$ cat src/rtl/unified_mem_arbiter_if.sv
// Memory-side bus of the unified memory arbiter.
// master: the arbiter. It drives the request, write enable, address and write data,
//         and receives read data plus a one-cycle completion strobe.
// slave : the memory model or memory controller.
interface unified_mem_arbiter_if #(
  parameter int WIDTH     = 32,
  parameter int ADDRWIDTH = 32
);
  logic                 mem_req_o;
  logic                 mem_we_o;
  logic [ADDRWIDTH-1:0] mem_addr_o;
  logic [WIDTH-1:0]     mem_wdata_o;
  logic [WIDTH-1:0]     mem_rdata_i;
  logic                 mem_ack_i;

  modport master (
    output mem_req_o, mem_we_o, mem_addr_o, mem_wdata_o,
    input  mem_rdata_i, mem_ack_i
  );

  modport slave (
    input  mem_req_o, mem_we_o, mem_addr_o, mem_wdata_o,
    output mem_rdata_i, mem_ack_i
  );
endinterface

$ cat src/rtl/unified_mem_arbiter.sv
// Shares one single-port memory between the instruction fetch port and the
// MEM-stage data port. Each pipeline step runs at most one data access and then
// one instruction fetch. busy_o stalls the core for the whole sequence.
//
// state  | meaning
// IDLE   | latch the CPU request (pc, ctrl, data addr, store data)
// D_ACC  | data access at data_addr + DATA_BASE; skipped when ctrl == 0
// I_ACC  | instruction fetch at the latched pc
// DONE   | busy_o low for one cycle; the core advances on this edge
//
// Ports: clk_i / rst_n_i (asynchronous, active-low); pc_i / ins_o (fetch);
//        mem_ctrl_i, data_addr_i, data_wdata_i / data_rdata_o (data port);
//        busy_o (core stall); err_o (sticky timeout); mem_if (memory bus).
module unified_mem_arbiter #(
  parameter int                   WIDTH     = 32,
  parameter int                   ADDRWIDTH = 32,
  parameter logic [ADDRWIDTH-1:0] DATA_BASE = 32'h0000_4000,
  parameter int                   MAX_WAIT  = 15
) (
  input  logic                 clk_i,
  input  logic                 rst_n_i,
  input  logic [ADDRWIDTH-1:0] pc_i,
  output logic [WIDTH-1:0]     ins_o,
  input  logic [1:0]           mem_ctrl_i,
  input  logic [WIDTH-1:0]     data_addr_i,
  input  logic [WIDTH-1:0]     data_wdata_i,
  output logic [WIDTH-1:0]     data_rdata_o,
  output logic                 busy_o,
  output logic                 err_o,
  unified_mem_arbiter_if.master mem_if
);

  localparam int                WAIT_W    = $clog2(MAX_WAIT + 1);
  localparam logic [WAIT_W-1:0] WAIT_LAST = WAIT_W'(MAX_WAIT - 1);

  typedef enum logic [1:0] {IDLE, D_ACC, I_ACC, DONE} state_t;

  state_t               state_q, state_d;
  logic [ADDRWIDTH-1:0] pc_q, pc_d, daddr_q, daddr_d;
  logic [1:0]           ctrl_q, ctrl_d;
  logic [WIDTH-1:0]     wdata_q, wdata_d;
  logic [WIDTH-1:0]     ins_q, ins_d, rdata_q, rdata_d;
  logic                 err_q, err_d;
  logic [WAIT_W-1:0]    wait_q, wait_d;
  logic                 timeout;

  always_comb begin
    state_d = state_q;
    pc_d    = pc_q;
    daddr_d = daddr_q;
    ctrl_d  = ctrl_q;
    wdata_d = wdata_q;
    ins_d   = ins_q;
    rdata_d = rdata_q;
    err_d   = err_q;
    wait_d  = wait_q;
    timeout = 1'b0;
    case (state_q)
      IDLE: begin
        pc_d    = pc_i;
        daddr_d = ADDRWIDTH'(data_addr_i);
        ctrl_d  = mem_ctrl_i;
        wdata_d = data_wdata_i;
        wait_d  = '0;
        state_d = (mem_ctrl_i != 2'b00) ? D_ACC : I_ACC;
      end
      D_ACC, I_ACC: begin
        // The final allowed wait cycle without an ack closes the access
        // as if the memory had returned zero.
        timeout = !mem_if.mem_ack_i && (wait_q == WAIT_LAST);
        if (mem_if.mem_ack_i || timeout) begin
          wait_d = '0;
          if (timeout) err_d = 1'b1;
          if (state_q == D_ACC) begin
            state_d = I_ACC;
            // ctrl 11 runs as a write and clears the load result.
            if (ctrl_q == 2'b11)      rdata_d = '0;
            else if (ctrl_q == 2'b01) rdata_d = timeout ? '0 : mem_if.mem_rdata_i;
          end else begin
            state_d = DONE;
            ins_d   = timeout ? '0 : mem_if.mem_rdata_i;
          end
        end else begin
          wait_d = wait_q + WAIT_W'(1);
        end
      end
      default: state_d = IDLE;
    endcase
  end

  always_ff @(posedge clk_i or negedge rst_n_i) begin
    if (!rst_n_i) begin
      state_q <= IDLE;
      pc_q    <= '0;
      daddr_q <= '0;
      ctrl_q  <= '0;
      wdata_q <= '0;
      ins_q   <= '0;
      rdata_q <= '0;
      err_q   <= 1'b0;
      wait_q  <= '0;
    end else begin
      state_q <= state_d;
      pc_q    <= pc_d;
      daddr_q <= daddr_d;
      ctrl_q  <= ctrl_d;
      wdata_q <= wdata_d;
      ins_q   <= ins_d;
      rdata_q <= rdata_d;
      err_q   <= err_d;
      wait_q  <= wait_d;
    end
  end

  // The bus is decoded only from the registered state and latched request.
  // It stays stable until ack and drops as soon as reset asserts.
  always_comb begin
    mem_if.mem_req_o   = 1'b0;
    mem_if.mem_we_o    = 1'b0;
    mem_if.mem_addr_o  = '0;
    mem_if.mem_wdata_o = '0;
    case (state_q)
      D_ACC: begin
        mem_if.mem_req_o   = 1'b1;
        mem_if.mem_we_o    = ctrl_q[1];
        mem_if.mem_addr_o  = daddr_q + DATA_BASE;
        mem_if.mem_wdata_o = wdata_q;
      end
      I_ACC: begin
        mem_if.mem_req_o  = 1'b1;
        mem_if.mem_addr_o = pc_q;
      end
      default: ;
    endcase
  end

  assign busy_o       = (state_q != DONE);
  assign ins_o        = ins_q;
  assign data_rdata_o = rdata_q;
  assign err_o        = err_q;

endmodule

$ cat src/flat_wrapper.sv
// flat-port wrapper written by rule: the top's interface ports become plain ports
module unified_mem_arbiter_flat 
#(
  parameter int                   WIDTH     = 32,
  parameter int                   ADDRWIDTH = 32,
  parameter logic [ADDRWIDTH-1:0] DATA_BASE = 32'h0000_4000,
  parameter int                   MAX_WAIT  = 15
)
  (clk_i, rst_n_i, pc_i, ins_o, mem_ctrl_i, data_addr_i, data_wdata_i, data_rdata_o, busy_o, err_o, mem_if_mem_req_o, mem_if_mem_we_o, mem_if_mem_addr_o, mem_if_mem_wdata_o, mem_if_mem_rdata_i, mem_if_mem_ack_i);
  unified_mem_arbiter_if #(.WIDTH(WIDTH), .ADDRWIDTH(ADDRWIDTH)) mem_if_i ();
  input  logic clk_i;
  input  logic rst_n_i;
  input  logic [ADDRWIDTH-1:0] pc_i;
  output logic [WIDTH-1:0] ins_o;
  input  logic [1:0] mem_ctrl_i;
  input  logic [WIDTH-1:0] data_addr_i;
  input  logic [WIDTH-1:0] data_wdata_i;
  output logic [WIDTH-1:0] data_rdata_o;
  output logic busy_o;
  output logic err_o;
  output wire logic [$bits(mem_if_i.mem_req_o)-1:0] mem_if_mem_req_o;
  output wire logic [$bits(mem_if_i.mem_we_o)-1:0] mem_if_mem_we_o;
  output wire logic [$bits(mem_if_i.mem_addr_o)-1:0] mem_if_mem_addr_o;
  output wire logic [$bits(mem_if_i.mem_wdata_o)-1:0] mem_if_mem_wdata_o;
  input wire logic [$bits(mem_if_i.mem_rdata_i)-1:0] mem_if_mem_rdata_i;
  input wire logic [$bits(mem_if_i.mem_ack_i)-1:0] mem_if_mem_ack_i;
  assign mem_if_mem_req_o = mem_if_i.mem_req_o;
  assign mem_if_mem_we_o = mem_if_i.mem_we_o;
  assign mem_if_mem_addr_o = mem_if_i.mem_addr_o;
  assign mem_if_mem_wdata_o = mem_if_i.mem_wdata_o;
  assign mem_if_i.mem_rdata_i = mem_if_mem_rdata_i;
  assign mem_if_i.mem_ack_i = mem_if_mem_ack_i;
  unified_mem_arbiter #(.WIDTH(WIDTH), .ADDRWIDTH(ADDRWIDTH), .DATA_BASE(DATA_BASE), .MAX_WAIT(MAX_WAIT)) u_core (.clk_i(clk_i), .rst_n_i(rst_n_i), .pc_i(pc_i), .ins_o(ins_o), .mem_ctrl_i(mem_ctrl_i), .data_addr_i(data_addr_i), .data_wdata_i(data_wdata_i), .data_rdata_o(data_rdata_o), .busy_o(busy_o), .err_o(err_o), .mem_if(mem_if_i));
endmodule
$ cat config.mk
export PLATFORM = ihp-sg13g2
export DESIGN_NAME = unified_mem_arbiter_flat
export DESIGN_NICKNAME = d
export VERILOG_FILES = /design/src/rtl/unified_mem_arbiter_if.sv /design/src/rtl/unified_mem_arbiter.sv /design/src/flat_wrapper.sv
export SDC_FILE = /design/constraint.sdc
export NUM_CORES = 1
export LEC_CHECK = 0
export BUFFER_PORTS_ARGS = -buffer_cell sg13g2_buf_2
export CAP_MARGIN = 20
export CORE_AREA = 18 18 255 258
export DETAILED_ROUTE_END_ITERATION = 7
export DIE_AREA = 0 0 273 276
export GPL_TIMING_DRIVEN = 0
export PLACE_DENSITY = 0.48
export SLEW_MARGIN = 20
export SYNTH_ARGS = -nofsm -noshare
export SYNTH_HDL_FRONTEND = slang
export SYNTH_SLANG_ARGS = --single-unit
$ cat constraint.sdc
create_clock -name clk_i -period 2.5 [get_ports clk_i]
set_clock_uncertainty 0.1 [all_clocks]
set_input_delay 0.5 -clock clk_i [delete_from_list [all_inputs] [get_ports clk_i]]
set_output_delay 0.5 -clock clk_i [all_outputs]
set_load 0.005 [all_outputs]
# Yosys cells after proc, flatten, opt, wreduce, memory -nomap -nowiden
# Cells that the tools add are included.
[word_totals]
out_inout_bits = 132
mem_bits_rw = 0
inputBits = 133
latchBits = 0
rom_bits = 0
mem_count = 0
register_bits = 169
[op_classes]
magnitude_cmp = 0
reduce_logical = 11
n_eq_ne = 7
bitwise = 1
shift = 0
div = 0
multipliers = 0
add_sub_neg = 2
muxes = 13
[op_table]
columns = ["cell", "count"]
rows = [
  ["$mux W32", 4],
  ["$pmux W32 S2", 1],
  ["$add A32 B15 Y32 const B", 1],
  ["$pmux W4 S2", 1],
  ["$reduce_and A3 Y1", 2],
  ["$reduce_bool A2 Y1", 3],
  ["$add A4 B1 Y4 const B", 1],
  ["$eq A2 B1 Y1 const B", 2],
  ["$eq A2 B2 Y1 const B", 2],
  ["$eq A4 B4 Y1 const B", 1],
  ["$mux W2", 2],
  ["$mux W4", 1],
  ["$pmux W2 S2", 1],
  ["$reduce_and A4 Y1", 1],
  ["$mux W1", 3],
  ["$logic_not A2 Y1", 1],
  ["$ne A2 B1 Y1 const B", 1],
  ["$ne A2 B2 Y1 const B", 1],
  ["$reduce_or A2 Y1", 1],
  ["$logic_and A1 B1 Y1", 1],
  ["$logic_not A1 Y1", 1],
  ["$logic_or A1 B1 Y1", 1],
  ["$not A1 Y1", 1],
]

# Logic depth before layout (Yosys ltp)
# Gate-level depths: netlist of the first run.
[logic_depth]
word_depth = 5
mapped_depth = 7

# Worst setup path before layout of the first run
# Ideal clock, no wire load.
[synth_path]
path_kind = "reg-to-output"
start = "register u_core.daddr_q[14]"
end = "output mem_if_mem_addr_o[31]"
arrival_ps = 845
n_path_buf = 2
stages_incl_launch_ff = 7
setup_slack_ps = 1055
path_cell_list = "dfrbpq_1 > buf_8 > nand4_1 > buf_2 > nor4_2 > nand4_1 > nand3_1"
[synth_between]
elab_chain_len = 2
[synth_lines]
columns = ["element", "line_no", "text"]
rows = [
  ["start, declared", "unified_mem_arbiter.sv:39", "logic [ADDRWIDTH-1:0] pc_q, pc_d, daddr_q, daddr_d;"],
  ["start signal, assigned", "unified_mem_arbiter.sv:105", "daddr_q <= daddr_d;"],
  ["$add A32 B15 Y32", "unified_mem_arbiter.sv:126", "mem_if.mem_addr_o = daddr_q + DATA_BASE;"],
  ["$pmux W32 S2", "unified_mem_arbiter.sv:122", "case (state_q)"],
  ["end, declared", "flat_wrapper.sv:23", "output wire logic [$bits(mem_if_i.mem_addr_o)-1:0] mem_if_mem_addr_o;"],
]
# Every way passes these cells.

# Worst setup path after layout of the first run
[layout_path]
start = "register u_core.state_q[0]"
end = "output mem_if_mem_addr_o[19]"
[layout_between]
elab_chain_len = 2
elab_cells_between_ends = 3
classes_between = "2 x eq/ne; 1 x mux"
[layout_lines]
columns = ["element", "line_no", "text"]
rows = [
  ["start, declared", "unified_mem_arbiter.sv:38", "state_t state_q, state_d;"],
  ["start signal, assigned", "unified_mem_arbiter.sv:103", "state_q <= state_d;"],
  ["$eq A2 B2 Y1 / $eq A2 B1 Y1 (equally long branches)", "unified_mem_arbiter.sv:122", ""],
  ["$pmux W32 S2 (*)", "unified_mem_arbiter.sv:122", ""],
]
# Every way passes the cells marked *; elsewhere a longest branch is shown, timed or not.

==> out/results.txt, run 1 <==
outcome - finished with violations
failing checks - fanout limit
total grt overflow - 0
hold path start - u_core.err_o
Tap Cells - 0
initial antenna violation count - 0
Fill cells - 3,708
routed wire length - 40.5 mm
RSZ-0062 raised after global routing - no
antenna fix cells - 0
Simple-Gate Fraction of Synth Area - 9.28%
die height - 276 um
routed vias/inst - 5.71
CP Capture Type - output port
Area Growth Syn to Fin - 32.6%
Max-slew headroom - 88.1%
setup slack after layout - 0.171 ns
vias in the first global route - 7,071
Ports - 265
kind of critical path - reg2out
R2R cell count - 9
GPL Wtd Cong - 0.561
first-pass GRT wire length - 56.8 mm
CP startpoint kind - flip-flop
nets@finish - 1,229
worst endpoint required time - 1.90 ns
gr usage total - 6.88%
Clock transition at path regs - 0.03 ns
Initial DRC Count - 222
worst r2r dst - u_core.pc_q[19]
CTS Sinks - 169
full die area - 75,300 um^2
dpl hpwl - 32.3 mm
XOR/XNOR Fraction of Synth Area - 1.26%
clk buf depth - 3
Pwr per Cell Area - 673 nW/um^2
Hold Crit Class - reg2reg
Slew @ Worst Pin - 0.298 ns
CP max FO - 8
core area - 56,400 um^2
maximum vdd drop - 0.00924 V
DRC - 0
CTS Buf Count - 49
IO buf count - 263
TritonRoute pass-1 iters - 4
Syn Nets - 838
CTS tree - built
count of final setup violators - 0
#FFs+latches synth - 169
clock latency at the later pin of the worst-skew pair - 0.37 ns
share of cells above drive strength 1 - 32.9%
dpl ws - 0.134 ns
Slew Limit Fails - 0
antenna-violating nets left - 0
largest net degree at the start of global routing - 17
largest area contributor in the netlist - dfrbpq_1
post-layout min period - 2.33 ns
leak pwr - 2490 nW
ranking of synthesized cells by area - dfrbpq_1, mux2_1, o21ai_1
R2R Setup Slk - 0.79 ns
Mapped Cells - 705
H-tree levels - 5
worst endpoint data arrival time - 1.73 ns
Compound-Gate Fraction of Synth Area - 9.88%
synthesized area - 13,800 um^2
Tcrit/Tclk final - 93.1%
fmax - 429 MHz
setup TNS - 0 ns
commonest non-fill, non-tap cells in the layout - buf_2, dfrbpq_1, o21ai_1
Seq/Total Area, Yosys - 59.8%
final hold slack - 0.182 ns
multiplexer share of the synthesized area - 12.5%
top-area cell type share of the netlist area - 59.8%
final hold viol count - 0
initial core utilization - 24.6%
WHS Path Cells - 2
RR Startpoint - u_core.state_q[0]
Root Driver - buf_8
mean area per synthesized cell - 19.6 um^2
WL/cell - 36.8 um
Worst Hold Path EP - u_core.err_o
Ys Warns - 1
largest family of logic cells by synthesized area - multiplexers
max cap viols - 0
max-fanout violation count - 1
Die W - 273 um
most common cell after layout, fill and taps aside - buf_2
vias - 6,301
post-synth cell types - 31
# rows - 63
critical path: stages (launching register included):
cell	delay, ns
dfrbpq_1	0.17
buf_4	0.09
buf_2	0.12
nor2b_2	0.14
buf_2	0.10
buf_2	0.16
buf_2	0.15
buf_2	0.16
nand3_1	0.12
nand2_1	0.07
buf_2	0.08
per-stage QoR:
step | util (%) | power [mW] | cells | cell area [um^2]
floorplan | - | 7.76 | 705 | 13800
global placement | 28.8 | 9.40 | 968 | 16200
detailed placement | 29.8 | 9.56 | 1043 | 16800
CTS | 32.6 | 12.5 | 1103 | 18400
global route | 32.6 | 13.0 | 1103 | 18400
finish | 32.6 | 12.4 | 1103 | 18400
synth_stat cells:
master,number
a21o_1,2
a21oi_1,3
a21oi_2,1
a221oi_1,1
a22oi_1,19
and2_1,37
and4_1,1
buf_1,13
buf_2,28
buf_4,10
buf_8,1
dfrbpq_1,169
inv_1,91
mux2_1,94
mux2_2,1
nand2_1,24
nand2_2,1
nand2b_1,2
nand3_1,43
nand3b_1,4
nand4_1,7
nor2_1,7
nor2b_1,3
nor2b_2,2
nor3_1,4
nor4_1,4
nor4_2,1
o21ai_1,119
or2_1,1
xnor2_1,9
xor2_1,3
layer usage:
| metal | part of all wire [%] | wire [um] | up-vias | track usage, % |
|---|---|---|---|---|
| Metal2 | 46 | 18800 | 2964 | 14.4 |
| Metal4 | 0.40 | 164 | 0 | 0 |
| Metal3 | 53 | 21600 | 45 | 13.2 |
| Metal1 | - | - | 3292 | - |
| Metal5 | 0 | 0 | - | 0 |
what timing repair did:
| item | in CTS | in global routing |
|---|---|---|
| setup endpoints to repair | 50 | 14 |
| resized for setup | 5 | 1 |
| hold buffers | 0 | 0 |
| pin swaps | 1 | 0 |
| setup buffers | 2 | 0 |
cell families after synthesis:
family          count (synthesis)
flops                         169
compound gates                145
buf+inv                       143
simple gates                  141
mux                            95
xor+xnor                       12
sequential cells by signal, indices dropped and copies added, names as in the netlist:
signal               cells
u_core.ctrl_q            2
u_core.pc_q             32
u_core.daddr_q          32
u_core.err_o             1
u_core.wait_q            4
u_core.data_rdata_o     32
u_core.state_q           2
u_core.ins_o            32
u_core.wdata_q          32
power by group:
part,total (mW),internal [mW],switching (mW)
combinational,3.54,1.85,1.69
sequential,5.96,5.47,0.488
clock,2.86,1.91,0.952
total,12.4,9.23,3.13
worst max-delay path by stage:
| stage | from | to | cells after the start |
|---|---|---|---|
| 4_1_cts | u_core.state_q[0] | mem_if_mem_addr_o[19] | 10 |
| 2_1_floorplan | u_core.daddr_q[14] | mem_if_mem_addr_o[31] | 6 |
| 5_1_grt | u_core.state_q[0] | mem_if_mem_addr_o[21] | 10 |
| 3_3_place_gp | rst_n_i | u_core.wdata_q[21] | 1 |
| 3_5_place_dp | u_core.state_q[0] | mem_if_mem_addr_o[19] | 10 |
| 6_report | u_core.state_q[0] | mem_if_mem_addr_o[19] | 10 |
final cells by class:
type	instances	area (um^2)	share of cell area, %
plain buffers	52	517	2.82
multi-input cells	393	4550	24.8
flip-flops and latches	169	8280	45.1
inverters	91	495	2.70
repair buffers	340	2960	16.1
clock buffers	49	1500	8.20
clock inverters	9	49.0	0.267
No activity file was read; power rests on OpenSTA's default activity.
==> inputs of run 2 (changes only) <==
Settings changed: CTS_BUF_LIST set to sg13g2_buf_2.
==> run 2 against run 1 <==
Total power down 14%. Combinational power up 1%. Critical path type unchanged. Routed wire length about the same. Largest cell class unchanged. The flow still finishes with violations (fanout limit). Critical endpoint unchanged. Cell area down 5.3%.
==> out/results.txt, run 2 (synthesis results as in run 1) <==
clk buf depth - 3
clock latency at the later pin of the worst-skew pair - 0.44 ns
Pwr per Cell Area - 610 nW/um^2
dpl hpwl - 32.3 mm
H-tree levels - 5
max cap viols - 0
Area Growth Syn to Fin - 25.6%
gr usage total - 6.86%
Max-slew headroom - 88.0%
P_int - 7.72 mW
final hold slack - 0.117 ns
Slew Limit Fails - 0
share of cells above drive strength 1 - 33.7%
total power - 10.6 mW
Non-Filler Instances - 1,104
Ports - 265
max-fanout violation count - 1
worst endpoint data arrival time - 1.73 ns
CTS Sinks - 169
hold path start - data_addr_i[24]
worst r2r dst - u_core.pc_q[10]
routed vias/inst - 5.69
Seq pwr share - 55.7%
routed wire length - 40.5 mm
Worst Setup SP - u_core.state_q[0]
WHS Path Cells - 3
# rows - 63
DRC - 0
first-pass GRT wire length - 56.6 mm
count of final setup violators - 0
Slew @ Worst Pin - 0.301 ns
Worst Hold Path EP - u_core.daddr_q[24]
maximum vdd drop - 0.00462 V
CP Capture Type - output port
Initial DRC Count - 255
R2R cell count - 9
switching share of power - 27.3%
kind of critical path - reg2out
Tap Cells - 0
nets@finish - 1,230
vias in the first global route - 7,053
placed insts - 1,043
Root Driver - buf_2
CP max FO - 8
outcome - finished with violations
RR Startpoint - u_core.state_q[0]
final design utilization - 30.8%
Tcrit/Tclk final - 93.1%
die height - 276 um
CP startpoint kind - flip-flop
R2R Setup Slk - 0.76 ns
largest net degree at the start of global routing - 17
vias - 6,281
total grt overflow - 0
CTS tree - built
most common cell after layout, fill and taps aside - buf_2
clock share of power - 10.5%
commonest non-fill, non-tap cells in the layout - buf_2, dfrbpq_1, o21ai_1
RSZ-0062 raised after global routing - no
IO buf count - 263
initial antenna violation count - 1
GPL Wtd Cong - 0.561
worst endpoint required time - 1.90 ns
P_sw - 2.89 mW
antenna fix cells - 0
core area - 56,400 um^2
CTS Buf Count - 49
TritonRoute pass-1 iters - 5
leak pwr - 2510 nW
failing checks - fanout limit
Logic pwr share - 33.8%
Hold Crit Class - in2reg
Die W - 273 um
post-layout min period - 2.33 ns
initial core utilization - 24.6%
antenna-violating nets left - 0
Clock transition at path regs - 0.07 ns
full die area - 75,300 um^2
final hold viol count - 0
fmax - 430 MHz
WL/cell - 36.7 um
## run 2: what timing repair did
item | 4_1_cts | 5_1_grt
hold buffers | 0 | 0
gates resized for setup | 7 | 16
setup buffers | 2 | 1
setup endpoints to repair | 54 | 29
pin swaps | 1 | 3
## run 2: critical path, cell delays in order (launching register included)
cell and delay (ns):
dfrbpq_1 0.19, buf_4 0.09, buf_2 0.12, nor2b_2 0.16, buf_2 0.12, buf_8 0.09
buf_4 0.11, buf_4 0.13, nand3_1 0.12, nand2_1 0.07, buf_2 0.08
## run 2: stage by stage
| stage | worst slack [ns] | setup TNS (ns) | area, um^2 |
|---|---|---|---|
| after floorplan | 1.05 | 0 | 13800 |
| after global placement | -0.656 | -92.10 | 16200 |
| after detailed placement | 0.134 | 0 | 16800 |
| after CTS | 0.00857 | 0 | 17300 |
| after global routing | 0.00271 | 0 | 17400 |
| final | 0.173 | 0 | 17400 |
## run 2: how the worst max path moves through the flow
stage / end / slack [ns] / cells after the start
4_1_cts: mem_if_mem_addr_o[21] / 0.009 / 10
2_1_floorplan: mem_if_mem_addr_o[31] / 1.05 / 6
3_3_place_gp: u_core.wdata_q[21] / -0.66 / 1
3_5_place_dp: mem_if_mem_addr_o[19] / 0.13 / 10
5_1_grt: mem_if_mem_addr_o[16] / 0.003 / 10
6_report: mem_if_mem_addr_o[19] / 0.17 / 10
## run 2: metal layers
metal / up-vias / wire length (um) / GRT usage [%]
Metal4: 6 / 466 / 0
Metal3: 64 / 21600 / 13.3
Metal1: 3280 / - / -
Metal2: 2931 / 18400 / 14.1
Metal5: - / 31 / 0
## run 2: power groups by stage
stage          clock [mW]  combinational, mW  sequential (mW)
6_report             1.12               3.58             5.91
5_1_grt              1.27               3.96             6.00
4_1_cts              1.15               3.61             5.92
3_5_place_dp            0               3.58             5.98
3_3_place_gp            0               3.40             6.00
2_1_floorplan           0               1.91             5.85
## run 2: layout make-up
cell class              count  area, um^2
flip-flops and latches    169        8280
clock inverters             9        49.0
clock buffers              49         445
repair buffers            341        3020
multi-input cells         393        4570
plain buffers              52         524
inverters                  91         495
fillers                  3798       39000
==> inputs of run 3 (changes only) <==
--- a/constraint.sdc
+++ b/constraint.sdc
@@ -3,3 +3,3 @@
 set_input_delay 0.5 -clock clk_i [delete_from_list [all_inputs] [get_ports clk_i]]
 set_output_delay 0.5 -clock clk_i [all_outputs]
-set_load 0.005 [all_outputs]
+set_load 0.02 [all_outputs]
==> run 3 against run 2 <==
The run still ends with fanout limit unresolved. Routed wire length about the same. First-iteration DRC count fell by 3.5%. Via count is 0.33% lower. Worst setup slack better by 0.0082 ns. Total power up 5.5%.
==> out/results.txt, run 3 (synthesis results as in run 1) <==
nets@finish - 1,230
Register Area - 8280 um^2
Initial DRC Count - 246
DRC - 0
failing checks - fanout limit
clock latency at the later pin of the worst-skew pair - 0.44 ns
Clock transition at path regs - 0.07 ns
placed insts - 1,043
WL/cell - 36.7 um
Root Driver - buf_2
Crit path buffers/inverters - 7
WHS Path Cells - 3
dpl hpwl - 32.3 mm
CP startpoint kind - flip-flop
die height - 276 um
IO buf count - 263
Non-Filler Instances - 1,104
routed vias/inst - 5.67
setup slack after layout - 0.181 ns
hold buffer count at cts - 0
core area - 56,400 um^2
Tap Cells - 0
Pwr per Cell Area - 643 nW/um^2
kind of critical path - reg2out
leak pwr - 2510 nW
commonest non-fill, non-tap cells in the layout - buf_2, dfrbpq_1, o21ai_1
Max-slew headroom - 87.9%
dpl ws - 0.110 ns
Die W - 273 um
worst endpoint data arrival time - 1.72 ns
antenna-violating nets left - 0
R2R Setup Slk - 0.80 ns
final design utilization - 30.9%
Worst Setup SP - u_core.state_q[0]
RSZ-0062 raised after global routing - no
worst endpoint required time - 1.90 ns
TritonRoute pass-1 iters - 5
post-layout min period - 2.32 ns
Worst Hold Path EP - u_core.daddr_q[24]
Ports - 265
fmax - 431 MHz
Slew @ Worst Pin - 0.304 ns
antenna fix cells - 0
CTS tree - built
Hold Crit Class - in2reg
most used cell, CP - buf_4
Tcrit/Tclk final - 92.8%
CP max FO - 8
largest net degree at the start of global routing - 17
Post-Layout Inst Area - 17,400 um^2
vias - 6,260
total power - 11.2 mW
first-pass GRT wire length - 56.6 mm
full die area - 75,300 um^2
Top delay family on crit path - buffers and inverters
maximum vdd drop - 0.00405 V
H-tree levels - 5
# rows - 63
hold path start - data_addr_i[24]
Area Growth Syn to Fin - 25.7%
Slowest-stage cell, CP - dfrbpq_1
clk buf depth - 3
Slew Limit Fails - 0
initial antenna violation count - 1
worst r2r dst - u_core.pc_q[18]
CP Capture Type - output port
GPL Wtd Cong - 0.561
Placed Instance Area - 16,800 um^2
Fill cells - 3,798
CTS Buf Count - 49
count of final setup violators - 0
initial core utilization - 24.6%
area occupied by multi-input gates - 4570 um^2
max-fanout violation count - 1
max cap viols - 0
final hold viol count - 0
gr usage total - 6.86%
CTS Sinks - 169
routed wire length - 40.5 mm
outcome - finished with violations
RR Startpoint - u_core.state_q[0]
total grt overflow - 0
CP max stage delay - 0.19 ns
share of cells above drive strength 1 - 33.9%
vias in the first global route - 7,051
most common cell after layout, fill and taps aside - buf_2
cell chain of the critical path - buf_4 > buf_4 > nor2b_2 > buf_2 > buf_8 > buf_4 > buf_4 > nand3_1 > nand2_1 > buf_2
R2R cell count - 9
run 3: layout make-up:
| class | instances | area share, % |
|---|---|---|
| Buffer | 52 | 3.01 |
| Timing Repair Buffer | 341 | 17.4 |
| Multi-Input combinational cell | 393 | 26.3 |
| Sequential cell | 169 | 47.6 |
| Clock inverter | 9 | 0.282 |
| Inverter | 91 | 2.85 |
| Clock buffer | 49 | 2.56 |
run 3: worst reg2reg max path, stage delays in order, from the launching register on:
cell,delay [ns]
dfrbpq_1,0.19
buf_4,0.07
buf_4,0.09
nor2_1,0.08
buf_2,0.11
buf_4,0.12
buf_1,0.18
buf_2,0.16
buf_1,0.28
mux2_1,0.23
run 3: how the worst max path moves through the flow:
stage,to,cells past startpoint
after floorplan,mem_if_mem_addr_o[28],6
after global placement,u_core.wdata_q[21],1
after detailed placement,mem_if_mem_addr_o[19],10
after CTS,mem_if_mem_addr_o[20],10
after global routing,mem_if_mem_addr_o[16],10
final,mem_if_mem_addr_o[19],10
run 3: power by group:
group	internal, mW	switching [mW]
Combinational	1.92	2.25
Sequential	5.42	0.486
Clock	0.401	0.715
run 3: what timing repair did:
action / CTS / global route
setup endpoints to repair: 56 / 39
pin swaps: 1 / 4
gates resized for setup: 9 / 18
setup buffers: 2 / 1
run 3: per-stage QoR:
stage | setup TNS, ns | hold WS, ns
after floorplan | 0 | 0.192
after global placement | -92.10 | 0.174
after detailed placement | 0 | 0.182
after CTS | 0 | 0.0923
after global routing | 0 | 0.0286
final | 0 | 0.117
run 3: metal layers:
metal | track usage, % | up-vias | routed length [um]
Metal5 | 0 | - | 22
Metal4 | 0 | 4 | 308
Metal3 | 13.3 | 42 | 21600
Metal2 | 14.1 | 2933 | 18600
Metal1 | - | 3281 | -
